--- config.mk ---
export PLATFORM = ihp-sg13g2
export DESIGN_NAME = ex_wb_stage
export DESIGN_NICKNAME = d
export VERILOG_FILES = /design/src/rtl/cpu_pkg.sv /design/src/rtl/gpio_sync.sv /design/src/rtl/ex_wb_stage.sv
export SDC_FILE = /design/constraint.sdc
export NUM_CORES = 1
export LEC_CHECK = 0
export BUFFER_PORTS_ARGS = -buffer_cell sg13g2_buf_2
export CAP_MARGIN = 10
export CORE_ASPECT_RATIO = 0.9
export CORE_MARGIN = 25
export CORE_UTILIZATION = 50
export DETAILED_ROUTE_END_ITERATION = 10
export PLACE_DENSITY = 0.79
export SLEW_MARGIN = 20
export SYNTH_ARGS = -nofsm -noshare
export SYNTH_HDL_FRONTEND = slang
export SYNTH_SLANG_ARGS = --single-unit
export TNS_END_PERCENT = 50
--- constraint.sdc ---
create_clock -name clk -period 0.9 [get_ports clk]
set_clock_uncertainty 0.2 [all_clocks]
set_input_delay 0.045 -clock clk [delete_from_list [all_inputs] [get_ports clk]]
set_output_delay 0.045 -clock clk [all_outputs]
set_load 0.01 [all_outputs]
--- src/rtl/cpu_pkg.sv ---
// Shared types and constants for the FETCH/EX/WB core.
// Holds the writeback source select encoding and the core datapath widths.
package cpu_pkg;

    localparam int DW = 32;
    localparam int AW = 5;
    localparam logic [4:0] REG_ZERO = 5'd0;

    typedef enum logic [1:0] {
        REGSEL_ALU = 2'd0,
        REGSEL_HI  = 2'd1,
        REGSEL_LO  = 2'd2
    } regsel_t;

endpackage

--- src/rtl/gpio_sync.sv ---
// Multi-flop synchroniser for the asynchronous GPIO input bus.
// Synchronous active-high reset clears every stage.
module gpio_sync #(
    parameter int DW     = 32,
    parameter int STAGES = 2
) (
    input  logic          clk,
    input  logic          rst,
    input  logic [DW-1:0] d,
    output logic [DW-1:0] q
);

    logic [DW-1:0] chain [STAGES];

    // shift the input through the synchroniser chain
    always_ff @(posedge clk) begin
        if (rst) begin
            for (int i = 0; i < STAGES; i++) begin
                chain[i] <= {DW{1'b0}};
            end
        end else begin
            chain[0] <= d;
            for (int i = 1; i < STAGES; i++) begin
                chain[i] <= chain[i-1];
            end
        end
    end

    // last stage is the synchronised value
    always_comb begin
        q = chain[STAGES-1];
    end

endmodule

--- src/rtl/ex_wb_stage.sv ---
// EX/WB pipeline register, HI/LO and GPIO state, register-file write port
// and EX operand forwarding selects.
module ex_wb_stage #(
    parameter int DW          = cpu_pkg::DW,
    parameter int AW          = cpu_pkg::AW,
    parameter int SYNC_STAGES = 2
) (
    input  logic          clk,
    input  logic          rst,
    input  logic          valid_ex,
    input  logic          stall_ex,
    input  logic          regwrite_ex,
    input  logic [1:0]    regsel_ex,
    input  logic          enhilo_ex,
    input  logic          rdrt_ex,
    input  logic          gpio_out_ex,
    input  logic          gpio_in_ex,
    input  logic [AW-1:0] rs_addr_ex,
    input  logic [AW-1:0] rt_addr_ex,
    input  logic [AW-1:0] rd_addr_ex,
    input  logic [DW-1:0] rs_data_ex,
    input  logic [DW-1:0] lo_ex,
    input  logic [DW-1:0] hi_ex,
    input  logic [DW-1:0] gpio_in,
    output logic [DW-1:0] gpio_out,
    output logic          regwrite_wb,
    output logic [AW-1:0] writeaddr_wb,
    output logic [DW-1:0] writedata_wb,
    output logic          fwd_a,
    output logic          fwd_b
);

    import cpu_pkg::*;

    localparam logic [AW-1:0] ZERO_ADDR = AW'(REG_ZERO);

    logic          take;
    logic [AW-1:0] dest;
    logic          regwrite_q;
    logic [AW-1:0] addr_q;
    regsel_t       regsel_q;
    logic          gin_q;
    logic [DW-1:0] lo_q;
    logic [DW-1:0] hi_r;
    logic [DW-1:0] lo_r;
    logic [DW-1:0] gpio_sync_val;

    // qualify the EX slot and pick the destination register
    always_comb begin
        take = valid_ex & ~stall_ex;
        if (rdrt_ex) begin
            dest = rt_addr_ex;
        end else begin
            dest = rd_addr_ex;
        end
    end

    // EX->WB pipeline register; a bubble only clears the write enable
    always_ff @(posedge clk) begin
        if (rst) begin
            regwrite_q <= 1'b0;
            addr_q     <= {AW{1'b0}};
            regsel_q   <= REGSEL_ALU;
            gin_q      <= 1'b0;
            lo_q       <= {DW{1'b0}};
        end else if (take) begin
            regwrite_q <= regwrite_ex & ~gpio_out_ex & (dest != ZERO_ADDR);
            addr_q     <= dest;
            regsel_q   <= regsel_t'(regsel_ex);
            gin_q      <= gpio_in_ex;
            lo_q       <= lo_ex;
        end else begin
            regwrite_q <= 1'b0;
        end
    end

    // HI/LO load on mult/multu
    always_ff @(posedge clk) begin
        if (rst) begin
            hi_r <= {DW{1'b0}};
            lo_r <= {DW{1'b0}};
        end else if (take && enhilo_ex) begin
            hi_r <= hi_ex;
            lo_r <= lo_ex;
        end
    end

    // GPIO output register
    always_ff @(posedge clk) begin
        if (rst) begin
            gpio_out <= {DW{1'b0}};
        end else if (take && gpio_out_ex) begin
            gpio_out <= rs_data_ex;
        end
    end

    gpio_sync #(
        .DW     (DW),
        .STAGES (SYNC_STAGES)
    ) u_gpio_sync (
        .clk (clk),
        .rst (rst),
        .d   (gpio_in),
        .q   (gpio_sync_val)
    );

    // writeback data select and register-file write port
    always_comb begin
        writedata_wb = lo_q;
        if (gin_q) begin
            writedata_wb = gpio_sync_val;
        end else begin
            case (regsel_q)
                REGSEL_HI: writedata_wb = hi_r;
                REGSEL_LO: writedata_wb = lo_r;
                default:   writedata_wb = lo_q;
            endcase
        end
        regwrite_wb  = regwrite_q;
        writeaddr_wb = addr_q;
    end

    // forward the WB result into EX; r0 is never forwarded
    always_comb begin
        fwd_a = regwrite_q & (addr_q == rs_addr_ex) & (rs_addr_ex != ZERO_ADDR);
        fwd_b = regwrite_q & (addr_q == rt_addr_ex) & (rt_addr_ex != ZERO_ADDR);
    end

endmodule

==> impl_metrics.json <==
{
  "wl_per_cell_um": 29.81,
  "dpl.cell_count": 1457,
  "worstPathCellList": "buf_8 > buf_16 > buf_16 > nand2b_1 > o21ai_1 > a21oi_2 > mux2_1 > buf_2",
  "dpl.hpwl_mm": 32.70,
  "metal3_length_mm": 20.57,
  "max_freq_ghz": 0.6377,
  "num-fill-cells": 1201,
  "cp_slowest_stage_delay_ns": 0.23,
  "grt.overflow.total": 0,
  "crit_arrival_ns": 1.32,
  "violations": "negative hold slack, negative setup slack",
  "cts_root_buffer": "buf_8",
  "die_y_um": 228.0,
  "yosysUniqueCellTypes": 26,
  "nNetsFinal": 1804,
  "min_path_cells": 4,
  "io_pins": 226,
  "die_area_um2": 56470,
  "vias": 9083,
  "max_slew_margin_pct": 89.69,
  "drtIter0Drc": 647,
  "metal3_usage_pct": 16.40,
  "synth_top_area_share_pct": 55.97,
  "cp_slowest_cell": "dfrbpq_2",
  "drc": 0,
  "cts_tree": "done",
  "cts_max_level": 2,
  "leakagePower_nw": 763.4,
  "layout_min_cycle_time_ns": 1.568,
  "yosysTopAreaCell": "dfrbpq_1",
  "antenna_found_initial": 0,
  "firstDrtPassIters": 5,
  "clkPwrFrac_pct": 34.0,
  "synth_comb_area_leader": "simple AND/OR/NAND/NOR gates",
  "layout-drive-gt1-share_pct": 33.05,
  "grt_pass1_wl_mm": 71.36,
  "crit_top_cell": "buf_16",
  "metal4_wirelength_mm": 2.838,
  "hold_violations": 12,
  "critical_path.startpoint_type": "register",
  "finalWirelength_mm": 49.24,
  "grtUsagemetal2_pct": 28.56,
  "setup_slack_ns": -0.6681,
  "diodes": 0,
  "hp-class": "in -> reg",
  "drt-vias-per-instance": 5.498,
  "grt_pass1_vias": 9198,
  "combPwrFrac_pct": 10.3,
  "tightest_slew_ns": 0.2586,
  "place.gp.congestion": 0.5859,
  "status": "finished, violations left",
  "rows": 46,
  "period_share_pct": 174.2,
  "insertion_delay_ns": 0.29,
  "stdcell_count": 1652,
  "synth-compound-area-share_pct": 12.50,
  "cts.sinks": 201,
  "internal_power_mw": 18.86,
  "grt_max_degree": 9,
  "detail-route-antenna-nets": 0,
  "crit_type": "reg -> out",
  "drv_slew": 0,
  "synth_area_leaders": "dfrbpq_1 56%, nand2_1 9.0%, a21oi_2 4.9%, a21oi_1 4.7%, mux2_1 4.2%",
  "start_util_pct": 51.29,
  "cts_buffers": 31,
  "ir_drop_mv": 17.63,
  "grtUsageTotal_pct": 11.04,
  "num_tap_cells": 0,
  "die_w_um": 247.7,
  "cts.path.max_buffers": 3,
  "cp.required_ns": 0.65,
  "fin_hold_ws_ns": -0.2042,
  "synthMuxAreaShare_pct": 4.228,
  "crit_path_end_kind": "output pin",
  "rsz0062_at_grt": "true",
  "clk_pin_slew_ns": 0.03,
  "drv_fanout": 0,
  "utilization_pct": 77.76,
  "synth_xor_area_share_pct": 0.6600,
  "synth_seq_cells": 201,
  "grt-busiest-layer": "Metal2",
  "finalSetupViolations": 213,
  "crit_fanout": 7,
  "coreArea_um2": 34300,
  "wl_metal2_mm": 25.84,
  "syn_to_final_growth_pct": 51.60,
  "seqPwrFrac_pct": 55.6,
  "power_density_nw_per_um2": 851.7,
  "netSwitchingFraction_pct": 16.97,
  "r2r_cells": 3,
  "avgSynthCellArea_um2": 18.42,
  "switching_power_mw": 3.856,
  "yosysSeqAreaShare_pct": 55.97,
  "syn_area_um2": 17590,
  "io_buffers": 225,
  "ys_warn_count": 1,
  "synthSimpleGateAreaFrac_pct": 20.40,
  "max-cap-violations": 0,
  "use_metal4_pct": 0.6337,
  "synth_cells": 955
}
[cell usage in the layout, fill, tap and decap left out, types with 3 or more instances in the layout]
cell type / instances
dlygate4sd3_1: 147
nand2_2: 63
dfrbpq_1: 194
nor2b_2: 3
xor2_1: 6
dfrbpq_2: 7
buf_16: 39
nor3_1: 6
nand2b_1: 19
o21ai_1: 32
mux2_1: 41
and2_1: 15
nand3_1: 4
a21oi_1: 76
nand2_1: 215
buf_1: 50
buf_2: 256
nor2b_1: 64
tiehi: 201
nor2_1: 16
a221oi_1: 14
a21oi_2: 76
buf_4: 23
buf_8: 54
nor3_2: 5
nor2_2: 17
[layout make-up]
type                    count  area [um2]  share of cell area (%)
tie cells                 201        1459                   5.469
clock inverters             1       5.443                 0.02041
clock buffers              34        1433                   5.374
repair buffers            537        7058                   26.46
multi-input cells         678        6858                   25.71
flip-flops and latches    201        9859                   36.96
[path summary, 6_finish.rpt]
check / slack, ns / startpoint / to
hold / removal: -0.20 / gpio_out_ex / regwrite_wb
setup / recovery: -0.67 / regsel_q[0] / writedata_wb[7]
hold reg to reg: 0.05 / u_gpio_sync.chain[0][26] / u_gpio_sync.chain[0][58]
setup reg to reg: -0.07 / regsel_q[1] / regsel_q[1]
[metal layers]
layer   vias to the layer above  part of all wire (%)
Metal1                     4505                     -
Metal3                      352                    42
Metal2                     4226                    52
Metal4                        0                   5.8
Metal5                        -                     0
[power by group through the flow]
stage,logic [mW],clock network [mW],registers [mW]
after floorplan,0.913,0,12.7
after global placement,1.60,0,12.7
final,2.34,7.73,12.6
after CTS,2.15,7.76,12.6
after global routing,2.50,8.08,12.7
after detailed placement,1.64,0,12.7
[state kept, by name, indices dropped and copies added (netlist names)]
signal / flops
hi_r: 32
regwrite_wb: 1
gin_q: 1
lo_r: 32
writeaddr_wb: 5
u_gpio_sync.chain: 64
gpio_out: 32
regsel_q: 2
lo_q: 32
[critical path, delay by kind of cell (launching register included)]
family / cells / cell delay (ns)
AOI/OAI and AO/OA: 2 / 0.23
DFF: 1 / 0.23
muxes: 1 / 0.13
and+or+nand+nor: 1 / 0.10
buffers and inverters: 4 / 0.35
[synth_stat cells]
master,count
o21ai_1,32
nand2_1,217
buf_4,6
nor2b_2,3
buf_16,7
buf_8,12
a21oi_1,92
dfrbpq_1,201
a21oi_2,60
mux2_1,41
a221oi_1,14
nor2_1,32
xor2_1,6
nor3_1,11
buf_2,23
nand2_2,61
and2_1,15
tiehi,1
nand2b_1,19
and2_2,1
nor2b_1,64
nand3_1,4
buf_1,27
xnor2_1,2
nor4_1,3
nor2_2,1
[per-stage QoR]
step	setup TNS (ns)	setup slack, ns	power [mW]	instance area [um2]
CTS	-34.93	-0.6177	22.55	26230
global placement	-31.32	-0.3494	14.32	21950
detailed placement	-37.49	-0.4629	14.36	21950
finish	-48.48	-0.6681	22.72	26670
floorplan	-4.039	-0.1057	13.59	19110
global route	-57.26	-0.7538	23.23	26670
[logic make-up after synthesis]
kind of cell,Yosys count
buf+inv,75
mux,41
compound gates,198
flops,201
xor+xnor,8
simple gates,431
other cells,1
[timing repair]
item,in CTS,in global routing
endpoints found under the setup margin,48,222
resized for setup,70,44
pin swaps,15,17
setup buffers,3,10
hold buffers,147,5
cloned,0,0
hold endpoints to repair,183,81
(Power assumes the default switching activity.)
